[src/rtl/wb_arb_pkg.sv]
// Shared defaults and types for the register-file write-port arbiter.
package wb_arb_pkg;

  localparam int XLEN       = 32;
  localparam int REG_AW     = 5;
  localparam int STARVE_MAX = 4;

  typedef enum logic [1:0] {SRC_NONE, SRC_PIPE, SRC_LLU} wb_src_e;

  typedef logic [REG_AW-1:0] reg_addr_t;

endpackage

[src/rtl/wb_scoreboard.sv]
// Pending-destination busy vector: set on LLU issue, clear on LLU writeback, set wins.
// Two combinational read ports of registered state; no backpressure.
module wb_scoreboard #(
  parameter int REG_AW = wb_arb_pkg::REG_AW
) (
  input  logic                   clk,
  input  logic                   rst,
  input  logic                   set_vld,
  input  logic [REG_AW-1:0]      set_idx,
  input  logic                   clr_vld,
  input  logic [REG_AW-1:0]      clr_idx,
  input  logic [REG_AW-1:0]      rd0_idx,
  output logic                   rd0_busy,
  input  logic [REG_AW-1:0]      rd1_idx,
  output logic                   rd1_busy,
  output logic [2**REG_AW-1:0]   busy_vec
);

  logic [2**REG_AW-1:0] busy_d, busy_q;

  always_comb begin
    busy_d = busy_q;
    if (clr_vld) busy_d[clr_idx] = 1'b0;
    if (set_vld) busy_d[set_idx] = 1'b1;
    busy_d[0] = 1'b0;
  end

  always_ff @(posedge clk) begin
    if (rst) busy_q <= '0;
    else     busy_q <= busy_d;
  end

  assign rd0_busy = busy_q[rd0_idx];
  assign rd1_busy = busy_q[rd1_idx];
  assign busy_vec = busy_q;

endmodule

[src/rtl/wb_port_arbiter.sv]
// Shares the register-file write port between WB and the LLU; output registered (latency 1).
// Pipeline has priority; after STARVE_MAX denied LLU cycles the pipeline is stalled for one LLU slot.
module wb_port_arbiter
  import wb_arb_pkg::*;
#(
  parameter int XLEN       = wb_arb_pkg::XLEN,
  parameter int REG_AW     = wb_arb_pkg::REG_AW,
  parameter int STARVE_MAX = wb_arb_pkg::STARVE_MAX
) (
  input  logic              clk,
  input  logic              rst,
  input  logic              pipe_we,
  input  logic [REG_AW-1:0] pipe_waddr,
  input  logic [XLEN-1:0]   pipe_wdata,
  output logic              pipe_stall,
  input  logic              llu_valid,
  output logic              llu_ready,
  input  logic [REG_AW-1:0] llu_waddr,
  input  logic [XLEN-1:0]   llu_wdata,
  input  logic              issue_valid,
  input  logic [REG_AW-1:0] issue_rd,
  input  logic [REG_AW-1:0] rs1_addr,
  input  logic [REG_AW-1:0] rs2_addr,
  output logic              rs1_pending,
  output logic              rs2_pending,
  output logic              rf_we,
  output logic [REG_AW-1:0] rf_waddr,
  output logic [XLEN-1:0]   rf_wdata
);

  localparam logic [3:0] STARVE_LIM = 4'(STARVE_MAX);

  wb_src_e             src;
  logic                force_llu;
  logic [3:0]          starve_cnt_d, starve_cnt_q;
  logic                rf_we_d, rf_we_q;
  logic [REG_AW-1:0]   rf_waddr_d, rf_waddr_q;
  logic [XLEN-1:0]     rf_wdata_d, rf_wdata_q;
  logic                rd0_busy, rd1_busy;
  logic [2**REG_AW-1:0] busy_vec;

  always_comb begin
    force_llu    = (starve_cnt_q == STARVE_LIM);
    src          = SRC_NONE;
    starve_cnt_d = starve_cnt_q;
    rf_we_d      = 1'b0;
    rf_waddr_d   = rf_waddr_q;
    rf_wdata_d   = rf_wdata_q;

    if (pipe_we && !(force_llu && llu_valid)) src = SRC_PIPE;
    else if (llu_valid)                       src = SRC_LLU;

    // Counter is only ever below the limit when it increments, so it saturates naturally.
    if (!llu_valid || src == SRC_LLU)  starve_cnt_d = '0;
    else if (pipe_we && !force_llu)    starve_cnt_d = starve_cnt_q + 4'd1;

    case (src)
      SRC_PIPE: begin
        rf_we_d    = (pipe_waddr != '0);
        rf_waddr_d = pipe_waddr;
        rf_wdata_d = pipe_wdata;
      end
      SRC_LLU: begin
        rf_we_d    = (llu_waddr != '0);
        rf_waddr_d = llu_waddr;
        rf_wdata_d = llu_wdata;
      end
      default: ;
    endcase
  end

  always_ff @(posedge clk) begin
    if (rst) begin
      starve_cnt_q <= '0;
      rf_we_q      <= 1'b0;
      rf_waddr_q   <= '0;
      rf_wdata_q   <= '0;
    end else begin
      starve_cnt_q <= starve_cnt_d;
      rf_we_q      <= rf_we_d;
      rf_waddr_q   <= rf_waddr_d;
      rf_wdata_q   <= rf_wdata_d;
    end
  end

  wb_scoreboard #(.REG_AW(REG_AW)) u_sb (
    .clk      (clk),
    .rst      (rst),
    .set_vld  (issue_valid && (issue_rd != '0)),
    .set_idx  (issue_rd),
    .clr_vld  (src == SRC_LLU),
    .clr_idx  (llu_waddr),
    .rd0_idx  (rs1_addr),
    .rd0_busy (rd0_busy),
    .rd1_idx  (rs2_addr),
    .rd1_busy (rd1_busy),
    .busy_vec (busy_vec)
  );

  assign llu_ready   = (src == SRC_LLU) && !rst;
  assign pipe_stall  = pipe_we && force_llu && llu_valid && !rst;
  assign rs1_pending = rd0_busy && !rst;
  assign rs2_pending = rd1_busy && !rst;
  assign rf_we       = rf_we_q;
  assign rf_waddr    = rf_waddr_q;
  assign rf_wdata    = rf_wdata_q;

  // Re-issuing a destination is legal only when its previous result retires in the same cycle.
  a_issue_busy: assert property (@(posedge clk) disable iff (rst)
    (issue_valid && issue_rd != '0) |->
      (!busy_vec[issue_rd] || (src == SRC_LLU && llu_waddr == issue_rd)))
    else $error("issue to busy rd %0d", issue_rd);

  a_pipe_busy: assert property (@(posedge clk) disable iff (rst)
    pipe_we |-> !busy_vec[pipe_waddr])
    else $error("pipeline write to busy rd %0d", pipe_waddr);

  a_llu_idle: assert property (@(posedge clk) disable iff (rst)
    (llu_valid && llu_waddr != '0) |-> busy_vec[llu_waddr])
    else $error("LLU write to non-busy rd %0d", llu_waddr);

endmodule

[config.mk]
export PLATFORM = asap7
export DESIGN_NAME = wb_port_arbiter
export DESIGN_NICKNAME = d
export VERILOG_FILES = /design/src/rtl/wb_arb_pkg.sv /design/src/rtl/wb_scoreboard.sv /design/src/rtl/wb_port_arbiter.sv
export SDC_FILE = /design/constraint.sdc
export NUM_CORES = 1
export LEC_CHECK = 0
export ABC_AREA = 1
export ABC_CLOCK_PERIOD_IN_PS = 450
export BUFFER_PORTS_ARGS = -buffer_cell BUFx4_ASAP7_75t_R
export CORE_UTILIZATION = 40
export CORNER = TC
export CTS_CLUSTER_DIAMETER = 15
export DETAILED_ROUTE_END_ITERATION = 6
export PLACE_DENSITY = 0.68
export SLEW_MARGIN = 0
export SYNTH_ARGS = -nofsm -noshare
export SYNTH_HDL_FRONTEND = slang
export SYNTH_SLANG_ARGS = --single-unit
[constraint.sdc]
# times in ps, capacitances in fF
create_clock -name clk -period 450 [get_ports clk]
set_input_delay 22.5 -clock clk [delete_from_list [all_inputs] [get_ports clk]]
set_output_delay 22.5 -clock clk [all_outputs]
set_load 2 [all_outputs]
==> results of run 1 <==
[cells by family (layout without fill, tap and decap cells)]
group,after synthesis,count (layout),synth area share
AOI/OAI and AO/OA,203,203,0.322
xor gates and xnor gates,1,1,0.00226
buffers and inverters,120,307,0.0912
DFF,73,73,0.300
and+or+nand+nor,230,230,0.285
[worst max path at each step]
| stage | end | slack, ps | startpoint | depth (start not counted) |
|---|---|---|---|---|
| after detailed placement | llu_ready | 152 | starve_cnt_q[0] | 6 |
| after CTS | llu_ready | 81 | starve_cnt_q[0] | 6 |
| after global placement | llu_ready | 155 | starve_cnt_q[0] | 6 |
| final | llu_ready | 66 | starve_cnt_q[0] | 6 |
| after floorplan | rf_wdata[10] | 200 | starve_cnt_q[0] | 7 |
| after global routing | llu_ready | 59 | starve_cnt_q[0] | 6 |
[per-layer routing]
metal / up-vias / track usage / share of wire / wire length [um]
M1: 2418 / - / - / -
M2: 3073 / 0.207 / 0.37 / 650
M3: 359 / 0.191 / 0.48 / 849
M4: 80 / 0.0445 / 0.12 / 205
M5: 0 / 0.0265 / 0.037 / 65
M6: 0 / 0 / 0 / 0
M7: - / 0 / 0 / 0
[Yosys cell counts]
cell | n | area (um^2)
BUFx2_ASAP7_75t_R | 32 | 2.33
AND4x1_ASAP7_75t_R | 4 | 0.408
BUFx3_ASAP7_75t_R | 6 | 0.525
INVx1_ASAP7_75t_R | 81 | 3.54
XOR2x2_ASAP7_75t_R | 1 | 0.160
OR4x1_ASAP7_75t_R | 1 | 0.102
OA21x2_ASAP7_75t_R | 1 | 0.102
NAND2x1_ASAP7_75t_R | 41 | 3.59
DFFHQNx1_ASAP7_75t_R | 73 | 21.3
AOI21x1_ASAP7_75t_R | 41 | 4.78
OR2x2_ASAP7_75t_R | 1 | 0.0875
OR5x1_ASAP7_75t_R | 1 | 0.117
OAI21x1_ASAP7_75t_R | 115 | 13.4
NOR2x1_ASAP7_75t_R | 88 | 7.70
AOI211x1_ASAP7_75t_R | 6 | 1.05
INVx3_ASAP7_75t_R | 1 | 0.0729
AND3x1_ASAP7_75t_R | 16 | 1.40
OR3x1_ASAP7_75t_R | 51 | 4.46
AND2x2_ASAP7_75t_R | 27 | 2.36
AO21x1_ASAP7_75t_R | 40 | 3.50
[per-stage QoR]
step           setup slack (ps)  hold slack [ps]  total power [uW]  instance area, um^2  utilization
6_report                   65.9             6.18               478                 92.2        0.524
5_1_grt                    59.2             1.61               494                 92.2        0.524
4_1_cts                    80.7             3.65               480                 92.2        0.524
3_5_place_dp                152             56.0               339                 85.2        0.485
3_3_place_gp                155             55.3               338                 85.2        0.485
2_1_floorplan               200             30.3               292                 71.0            -
[final cells by class]
type / count / area share
clock buffer: 14 / 0.0182
clock inverter: 1 / 0.000791
multi-input combinational: 434 / 0.469
sequential: 73 / 0.231
timing repair buffer: 210 / 0.211
inverter: 82 / 0.0392
tap: 98 / 0.0310
[placed cells by master (no fill, tap or decap), drive strengths merged]
cell type	count
BUF	224
AO21	40
INV	83
AOI211	6
NOR2	88
XOR2	1
AND4	4
AND2	27
NAND2	41
AOI21	41
OR2	1
AND3	16
OR3	51
OR4	1
OAI21	115
OA21	1
DFFHQN	73
OR5	1
[power by group]
part | switching [uW] | internal [uW]
logic | 71.4 | 65.7
clock network | 64.8 | 68.9
registers | 5.47 | 202
total | 142 | 337
[worst max-delay path: stages (launching register included)]
cell                  delay [ps]
DFFHQNx1_ASAP7_75t_R          62
NAND2x1_ASAP7_75t_R           14
OR3x1_ASAP7_75t_R             44
AOI21x1_ASAP7_75t_R           29
BUFx6f_ASAP7_75t_R            56
AND2x2_ASAP7_75t_R            41
BUFx4_ASAP7_75t_R             25
[registers in the layout (all words and copies together), names as in the netlist]
register       flops
rf_wdata          32
u_sb.busy_vec     31
rf_waddr           5
starve_cnt_q       4
rf_we              1
[timing repair]
action                                  4_1_cts  5_1_grt
hold buffers                                 71        0
endpoints found under the hold margin        40        0
endpoints found under the setup margin        0        0
setup buffers                                 0        0
==> flow_summary.json, run 1 <==
{
  "outcome": "finished, final reports clean",
  "fp.dieW_um": 15.3,
  "total_negative_slack_for_setup_checks_ps": 0,
  "grt_overflow_total": 0,
  "worst-slew-pin-transition_ps": 284,
  "tritoncts.num_buffers": 9,
  "initial_core_util": 0.404,
  "grt_start_max_net_pins": 72,
  "via_per_inst": 6.50,
  "crit_fanout": 71,
  "report.final.hold_viol_count": 0,
  "synthesis.area_um2": 71.0,
  "multi_input_area_um2": 43.2,
  "place_inst": 826,
  "fp.coreArea_um2": 176,
  "finalSetupViolCount": 0,
  "synth_cell_types": 20,
  "pin_count": 136,
  "fp.dieH_um": 15.3,
  "detail_route.wirelength_um": 1770,
  "postSynthRegisterBits": 73,
  "holdCritStartpoint": "pipe_wdata[25]",
  "grt_pass1_wl_um": 2900,
  "finalWeightedCongestion": 0.574,
  "io_buffers": 135,
  "clock_sinks": 73,
  "detail-route-antenna-nets": 0,
  "worst-endpoint-arrival_ps": 362,
  "critPathLaunchType": "register",
  "finalMaxSlewViolations": 0,
  "path_clk_slew_ps": 23,
  "hp-class": "primary input to register",
  "worst_clock_skew_ps": 3.24,
  "cp_data_required_time_ps": 428,
  "syn_area_per_cell_um2": 0.113,
  "grt_pass1_vias": 6088,
  "syn_to_final_growth_pct": 29.8,
  "drt_first_iter_violations": 93,
  "layout.cells.non_filler": 912,
  "cts_max_path_buffers": 2,
  "sequential_standard_cell_area_um2": 21.3,
  "wire_length_per_cell_um": 1.94,
  "die_area_um2": 235,
  "finish.net_count": 904,
  "diodes": 0,
  "net_count_after_synthesis": 721,
  "vdd.ir_drop.worst_v": 0.00164,
  "holdPathEnd": "rf_wdata[25]",
  "finalCritPeriodShare": 0.854,
  "clock_latency_ps": 62,
  "synthesis.yosys.warnings": 1,
  "detail_route.drc_violations": 0,
  "max_cap_violations": 0,
  "type_of_destination_of_the_critical_path": "primary output",
  "synthesized_instance_count": 627,
  "worst_r2r_path_depth": 7,
  "final_layout_size_suffix_gt1_frac": 0.314,
  "cts_repair_resize_count": 0,
  "dpl_hpwl_um": 1340,
  "tritoncts": "done",
  "seq_area_frac_synth": 0.300,
  "r2r_end": "rf_wdata[19]",
  "detailroute.via_count": 5930,
  "ctsRootBufferMaster": "BUFx4_ASAP7_75t_R",
  "reg2reg_start": "starve_cnt_q[0]",
  "worst-setup-path-type": "register to primary output",
  "power-per-cell-area_nw_per_um2": 5190,
  "grtUsageTotal": 0.0960,
  "hold_path_depth": 4,
  "worst_slew_margin_rel": 0.112,
  "power_leakage_uw": 0.0790,
  "r2r_setup_slack_ps": 140,
  "achievable_frequency_mhz": 2600,
  "number_of_fill_cells_in_the_layout": 887,
  "htree_levels": 3,
  "placement_rows": 49,
  "timing.final.crit_period_ps": 384,
  "firstDrtPassIters": 4,
  "rsz_0062_raised_after_global_routing": "no"
}
Power figures use the tool's default switching activity.
==> inputs of run 2 (changes only) <==
--- a/config.mk
+++ b/config.mk
@@ -8,11 +8,12 @@
 export ABC_AREA = 1
 export ABC_CLOCK_PERIOD_IN_PS = 450
 export BUFFER_PORTS_ARGS = -buffer_cell BUFx4_ASAP7_75t_R
-export CORE_UTILIZATION = 40
+export CORE_ASPECT_RATIO = 1.75
+export CORE_UTILIZATION = 28
 export CORNER = TC
 export CTS_CLUSTER_DIAMETER = 15
 export DETAILED_ROUTE_END_ITERATION = 6
-export PLACE_DENSITY = 0.68
+export PLACE_DENSITY = 0.53
 export SLEW_MARGIN = 0
 export SYNTH_ARGS = -nofsm -noshare
 export SYNTH_HDL_FRONTEND = slang
==> run 2 against run 1 <==
  * Non-clock buffer count up 71
  * Setup slack improved by 23 ps
  * Clock power is 33% higher
  * Largest cell class unchanged
  * Count of clock-buffer cells in the layout up 1
  * Power increased by 11%
  * Sequential share of layout area shrank 1.7 points
==> flow_summary.json, run 2 (same netlist as run 1, synthesis figures left out) <==
{
  "grtUsageTotal": 0.0777,
  "detailroute.via_count": 6100,
  "cp_data_required_time_ps": 428,
  "number_of_fill_cells_in_the_layout": 1305,
  "cts_max_path_buffers": 2,
  "max_ffs_per_register": 32,
  "fp.dieW_um": 14.0,
  "pin_count": 136,
  "grt_busiest_layer": "M3",
  "use_m4": 0.0278,
  "fp.dieH_um": 23.1,
  "die_area_um2": 324,
  "mostFrequentLayoutCell": "BUFx4_ASAP7_75t_R",
  "worst_r2r_path_depth": 7,
  "finalMaxSlewViolations": 0,
  "achievable_frequency_mhz": 2770,
  "detailed_place.area_um2": 86.9,
  "placement_rows": 77,
  "outcome": "finished, final reports clean",
  "detail-route-antenna-nets": 0,
  "m2_usage": 0.133,
  "finalWeightedCongestion": 0.562,
  "layout.cells.most_common_list": "BUFx4_ASAP7_75t_R, BUFx2_ASAP7_75t_R, OAI21x1_ASAP7_75t_R, NOR2x1_ASAP7_75t_R, INVx1_ASAP7_75t_R",
  "r2r_end": "rf_wdata[17]",
  "final_layout_size_suffix_gt1_frac": 0.370,
  "grt_overflow_total": 0,
  "worst-slew-pin-transition_ps": 202,
  "firstDrtPassIters": 2,
  "grt_pass1_wl_um": 3120,
  "timing.final.crit_period_ps": 362,
  "ctsRootBufferMaster": "BUFx4_ASAP7_75t_R",
  "finalCritPeriodShare": 0.803,
  "type_of_destination_of_the_critical_path": "primary output",
  "syn_to_final_growth_pct": 40.4,
  "dpl_hpwl_um": 1520,
  "cts_setup_buffers": 0,
  "r2r_setup_slack_ps": 145,
  "critPathLaunch": "starve_cnt_q[0]",
  "post-route-util": 0.400,
  "wire_length_per_cell_um": 1.91,
  "power-per-cell-area_nw_per_um2": 5350,
  "worst_hold_slack_ps": 5.35,
  "postLayoutCellArea_um2": 99.6,
  "crit_end": "llu_ready",
  "htree_levels": 3,
  "drt_first_iter_violations": 43,
  "critPathLaunchType": "register",
  "worst-setup-path-type": "register to primary output",
  "detail_route.drc_violations": 0,
  "clock_sinks": 73,
  "power_leakage_uw": 0.0849,
  "finalSetupViolCount": 0,
  "grt_start_max_net_pins": 72,
  "fp.coreArea_um2": 249,
  "initial_core_util": 0.285,
  "path_clk_slew_ps": 23,
  "diodes": 0,
  "finish.net_count": 975,
  "max_cap_violations": 0,
  "grt_pass1_vias": 6237,
  "vdd.ir_drop.worst_v": 0.00167,
  "cts_repair_resize_count": 0,
  "reg2reg_start": "starve_cnt_q[0]",
  "tritoncts.num_buffers": 9,
  "crit_fanout": 71,
  "worst_clock_skew_ps": 3.91,
  "worst-endpoint-arrival_ps": 339,
  "tritoncts": "done",
  "via_per_inst": 5.87,
  "detail_route.wirelength_um": 1980,
  "clock_latency_ps": 65,
  "rsz_0062_raised_after_global_routing": "no",
  "m3_usage": 0.182,
  "report.final.hold_viol_count": 0,
  "io_buffers": 135,
  "cts_hold_repair.buffers": 141,
  "hp-class": "primary input to register",
  "worst_slew_margin_rel": 0.370,
  "total_negative_slack_for_setup_checks_ps": 0
}
[run 2: cell count changes in the layout (fill, tap and decap cells not counted)]
cell	previous run	this run
BUFx4f_ASAP7_75t_R	0	1
BUFx10_ASAP7_75t_R	3	2
BUFx2_ASAP7_75t_R	73	142
BUFx24_ASAP7_75t_R	0	2
BUFx3_ASAP7_75t_R	2	4
BUFx6f_ASAP7_75t_R	2	1
[run 2: critical path, cell delays in order (launching register included)]
cell                  delay, ps
DFFHQNx1_ASAP7_75t_R         62
NAND2x1_ASAP7_75t_R          14
OR3x1_ASAP7_75t_R            44
AOI21x1_ASAP7_75t_R          29
BUFx6f_ASAP7_75t_R           50
AND2x2_ASAP7_75t_R           39
BUFx4_ASAP7_75t_R            25
[run 2: area by class of cell]
cell class                 instances  area (um^2)  area share
tap                              154         4.49      0.0451
clock inverter                     1       0.0729    0.000732
inverter                          82         3.62      0.0363
multi-input combinational        434         43.2       0.434
timing repair buffer             281         24.6       0.246
sequential                        73         21.3       0.214
clock buffer                      15         2.39      0.0240
[run 2: power breakdown]
group / total (uW) / internal [uW] / leakage (uW) / switching [uW]
combinational: 147 / 73.2 / 0.0652 / 74.3
sequential: 207 / 202 / 0.0163 / 5.34
clock: 178 / 106 / 0.00340 / 72.7
total: 533 / 381 / 0.0849 / 152
[run 2: worst min-delay path by stage]
stage	cells after the start	to	slack (ps)	from
after CTS	4	rf_waddr[3]	1	pipe_waddr[3]
after global routing	4	rf_waddr[4]	0.2	pipe_waddr[4]
after floorplan	2	rf_waddr[0]	30	pipe_waddr[0]
after detailed placement	3	rf_wdata[24]	56	llu_wdata[24]
final	4	rf_waddr[3]	5	pipe_waddr[3]
after global placement	3	rf_wdata[10]	55	llu_wdata[10]
[run 2: layer usage]
layer	up-vias	wire length (um)
M7	-	0
M6	0	0
M5	0	87
M4	78	131
M3	230	1110
M2	3231	655
M1	2561	-
[run 2: stage by stage]
stage               cells  power (uW)  setup WS [ps]
CTS                  1040         538           76.8
detailed placement    883         341            154
global placement      883         341            154
finish               1040         533           88.5
global route         1040         550           73.6
floorplan             627         292            200
==> inputs of run 3 (changes only) <==
--- a/config.mk
+++ b/config.mk
@@ -6,14 +6,14 @@
 export NUM_CORES = 1
 export LEC_CHECK = 0
 export ABC_AREA = 1
-export ABC_CLOCK_PERIOD_IN_PS = 450
+export ABC_CLOCK_PERIOD_IN_PS = 322
 export BUFFER_PORTS_ARGS = -buffer_cell BUFx4_ASAP7_75t_R
 export CORE_ASPECT_RATIO = 1.75
 export CORE_UTILIZATION = 28
 export CORNER = TC
 export CTS_CLUSTER_DIAMETER = 15
 export DETAILED_ROUTE_END_ITERATION = 6
-export PLACE_DENSITY = 0.53
+export PLACE_DENSITY = 0.54
 export SLEW_MARGIN = 0
 export SYNTH_ARGS = -nofsm -noshare
 export SYNTH_HDL_FRONTEND = slang
==> constraint.sdc (replaced) <==
# times in ps, capacitances in fF
create_clock -name clk -period 322 [get_ports clk]
set_input_delay 16.1 -clock clk [delete_from_list [all_inputs] [get_ports clk]]
set_output_delay 16.1 -clock clk [all_outputs]
set_load 2 [all_outputs]
==> run 3 against run 2 <==
  * Critical path depth is 4 higher
  * Register-to-register slack worse by 140 ps
  * Cell count is 1.8% higher
  * Setup slack worse by 79 ps
  * Sequential share of layout area is 0.37 points lower
  * Count of clock-buffer cells in the layout stayed put
  * Combinational power is 46% higher
  * Power is 30% higher
  * Non-clock buffer count is 19 higher
  * Critical path type is now register to register
  * Critical endpoint is now rf_wdata[27]
==> flow_summary.json, run 3 (same netlist as run 1, synthesis figures left out) <==
{
  "outcome": "finished, final reports clean",
  "grt_pass1_vias": 6344,
  "ctsRootBufferMaster": "BUFx4_ASAP7_75t_R",
  "finalMaxSlewViolations": 0,
  "detailroute.via_count": 6263,
  "total_negative_slack_for_setup_checks_ps": 0,
  "io_buffers": 135,
  "crit_end": "rf_wdata[27]",
  "worst_hold_slack_ps": 5.47,
  "tritoncts": "done",
  "report.final.hold_viol_count": 0,
  "clock_sinks": 73,
  "initial_core_util": 0.285,
  "mostFrequentLayoutCell": "BUFx2_ASAP7_75t_R",
  "type_of_destination_of_the_critical_path": "register",
  "grtUsageTotal": 0.0801,
  "fp.dieH_um": 23.1,
  "p_comb_frac": 0.310,
  "detail_route.drc_violations": 0,
  "worst-endpoint-arrival_ps": 373,
  "m3WireLength_um": 1150,
  "detail-route-antenna-nets": 0,
  "power_leakage_uw": 0.0877,
  "die_area_um2": 324,
  "worst_slew_margin_rel": 0.439,
  "r2r_end": "rf_wdata[27]",
  "via_per_inst": 5.91,
  "power-per-cell-area_nw_per_um2": 6840,
  "crit_fanout": 16,
  "path_clk_slew_ps": 25,
  "clock_power_share": 0.272,
  "wire_length_per_cell_um": 1.94,
  "max_cap_violations": 0,
  "layout.cells.most_common_list": "BUFx2_ASAP7_75t_R, BUFx4_ASAP7_75t_R, OAI21x1_ASAP7_75t_R, NOR2x1_ASAP7_75t_R, INVx1_ASAP7_75t_R",
  "m4_length_um": 146,
  "setup_slack_ps": 9.63,
  "detailed_place.area_um2": 87.8,
  "achievable_frequency_mhz": 3200,
  "cellInternalPower_uw": 483,
  "number_of_fill_cells_in_the_layout": 1252,
  "fp.dieW_um": 14.0,
  "diodes": 0,
  "worst_clock_skew_ps": 3.63,
  "htree_levels": 3,
  "post-route-util": 0.407,
  "finalCritPeriodShare": 0.970,
  "hp-class": "primary input to register",
  "worst-slew-pin-transition_ps": 180,
  "critPathLaunchType": "register",
  "reg2reg_start": "starve_cnt_q[0]",
  "postLayoutCellArea_um2": 101,
  "cts_max_path_buffers": 2,
  "grt_start_max_net_pins": 43,
  "finalWeightedCongestion": 0.550,
  "finish.net_count": 994,
  "r2r_setup_slack_ps": 10,
  "vdd.ir_drop.worst_v": 0.00185,
  "placement_rows": 77,
  "detail_route.wirelength_um": 2060,
  "route.layer.m2.wl_um": 668,
  "worst-setup-path-type": "register to register",
  "power.share.switching": 0.303,
  "dpl_hpwl_um": 1530,
  "placement.setup.worst_slack_ps": 53.7,
  "net-switching-power_uw": 210,
  "pin_count": 136,
  "worst_r2r_path_depth": 10,
  "rsz_0062_raised_after_global_routing": "no",
  "power.share.sequential": 0.418,
  "fp.coreArea_um2": 249,
  "critPathLaunch": "starve_cnt_q[0]",
  "final_layout_size_suffix_gt1_frac": 0.385,
  "syn_to_final_growth_pct": 42.9,
  "firstDrtPassIters": 4,
  "grt_overflow_total": 0,
  "timing.final.crit_period_ps": 312,
  "cp_data_required_time_ps": 383,
  "drt_first_iter_violations": 139,
  "max_ffs_per_register": 32,
  "clock_latency_ps": 64,
  "grt_pass1_wl_um": 3220,
  "finalSetupViolCount": 0,
  "tritoncts.num_buffers": 9
}
==> run 3: cell types whose count changed in the layout (fill, tap and decap cells not counted) <==
cell                 change
BUFx2_ASAP7_75t_R        +9
BUFx3_ASAP7_75t_R        +7
BUFx16f_ASAP7_75t_R      +2
BUFx6f_ASAP7_75t_R       +2
BUFx24_ASAP7_75t_R       -1
OR3x1_ASAP7_75t_R        -1
OR3x2_ASAP7_75t_R        +1
==> run 3: repair_timing <==
action                                  4_1_cts  5_1_grt
pin swaps                                     1        1
hold buffers                                148        0
gates resized for setup                       1        0
setup buffers                                 1        4
endpoints found under the hold margin        48        0
gates cloned                                  1        1
endpoints found under the setup margin        1        1
==> run 3: per-stage QoR <==
step                cells  power [uW]
finish               1059         693
global placement      888         479
floorplan             627         408
CTS                  1054         697
global route         1059         717
detailed placement    888         479
==> run 3: how the worst min path moves through the flow <==
stage / start / end / slack [ps] / depth (start not counted)
2_1_floorplan: pipe_waddr[0] / rf_waddr[0] / 24 / 2
3_3_place_gp: llu_wdata[9] / rf_wdata[9] / 49 / 3
3_5_place_dp: llu_wdata[12] / rf_wdata[12] / 49 / 3
4_1_cts: llu_waddr[3] / rf_waddr[3] / 1 / 4
5_1_grt: llu_waddr[3] / rf_waddr[3] / 1 / 4
6_report: llu_waddr[3] / rf_waddr[3] / 5 / 4
==> run 3: power by group through the flow <==
| stage | registers, uW | clock network (uW) | logic [uW] |
|---|---|---|---|
| 2_1_floorplan | 299 | 0 | 109 |
| 3_3_place_gp | 301 | 0 | 178 |
| 3_5_place_dp | 301 | 0 | 178 |
| 4_1_cts | 290 | 193 | 214 |
| 5_1_grt | 291 | 201 | 226 |
| 6_report | 290 | 189 | 215 |
==> run 3: metal layers <==
| layer | share of wire | track usage | vias to the layer above |
|---|---|---|---|
| M3 | 0.56 | 0.186 | 252 |
| M7 | 0 | 0 | - |
| M2 | 0.32 | 0.140 | 3345 |
| M5 | 0.042 | 0.0319 | 0 |
| M6 | 0 | 0 | 0 |
| M1 | - | - | 2599 |
| M4 | 0.071 | 0.0266 | 67 |
==> run 3: layout make-up <==
type	count	area, um^2	area share
clock buffer	15	1.66	0.0164
inverter	82	3.62	0.0357
sequential	73	21.3	0.210
timing repair buffer	300	27.0	0.267
multi-input combinational	434	43.2	0.426
tap	154	4.49	0.0443
clock inverter	1	0.0729	0.000719
==> run 3: critical path, stage by stage, from the launching register on <==
cell and delay, ps:
DFFHQNx1_ASAP7_75t_R 62, NAND2x1_ASAP7_75t_R 14, OR3x2_ASAP7_75t_R 43, AOI21x1_ASAP7_75t_R 28
BUFx3_ASAP7_75t_R 25, BUFx3_ASAP7_75t_R 21, INVx3_ASAP7_75t_R 24, BUFx6f_ASAP7_75t_R 36
NOR2x1_ASAP7_75t_R 17, OAI21x1_ASAP7_75t_R 10, BUFx2_ASAP7_75t_R 19
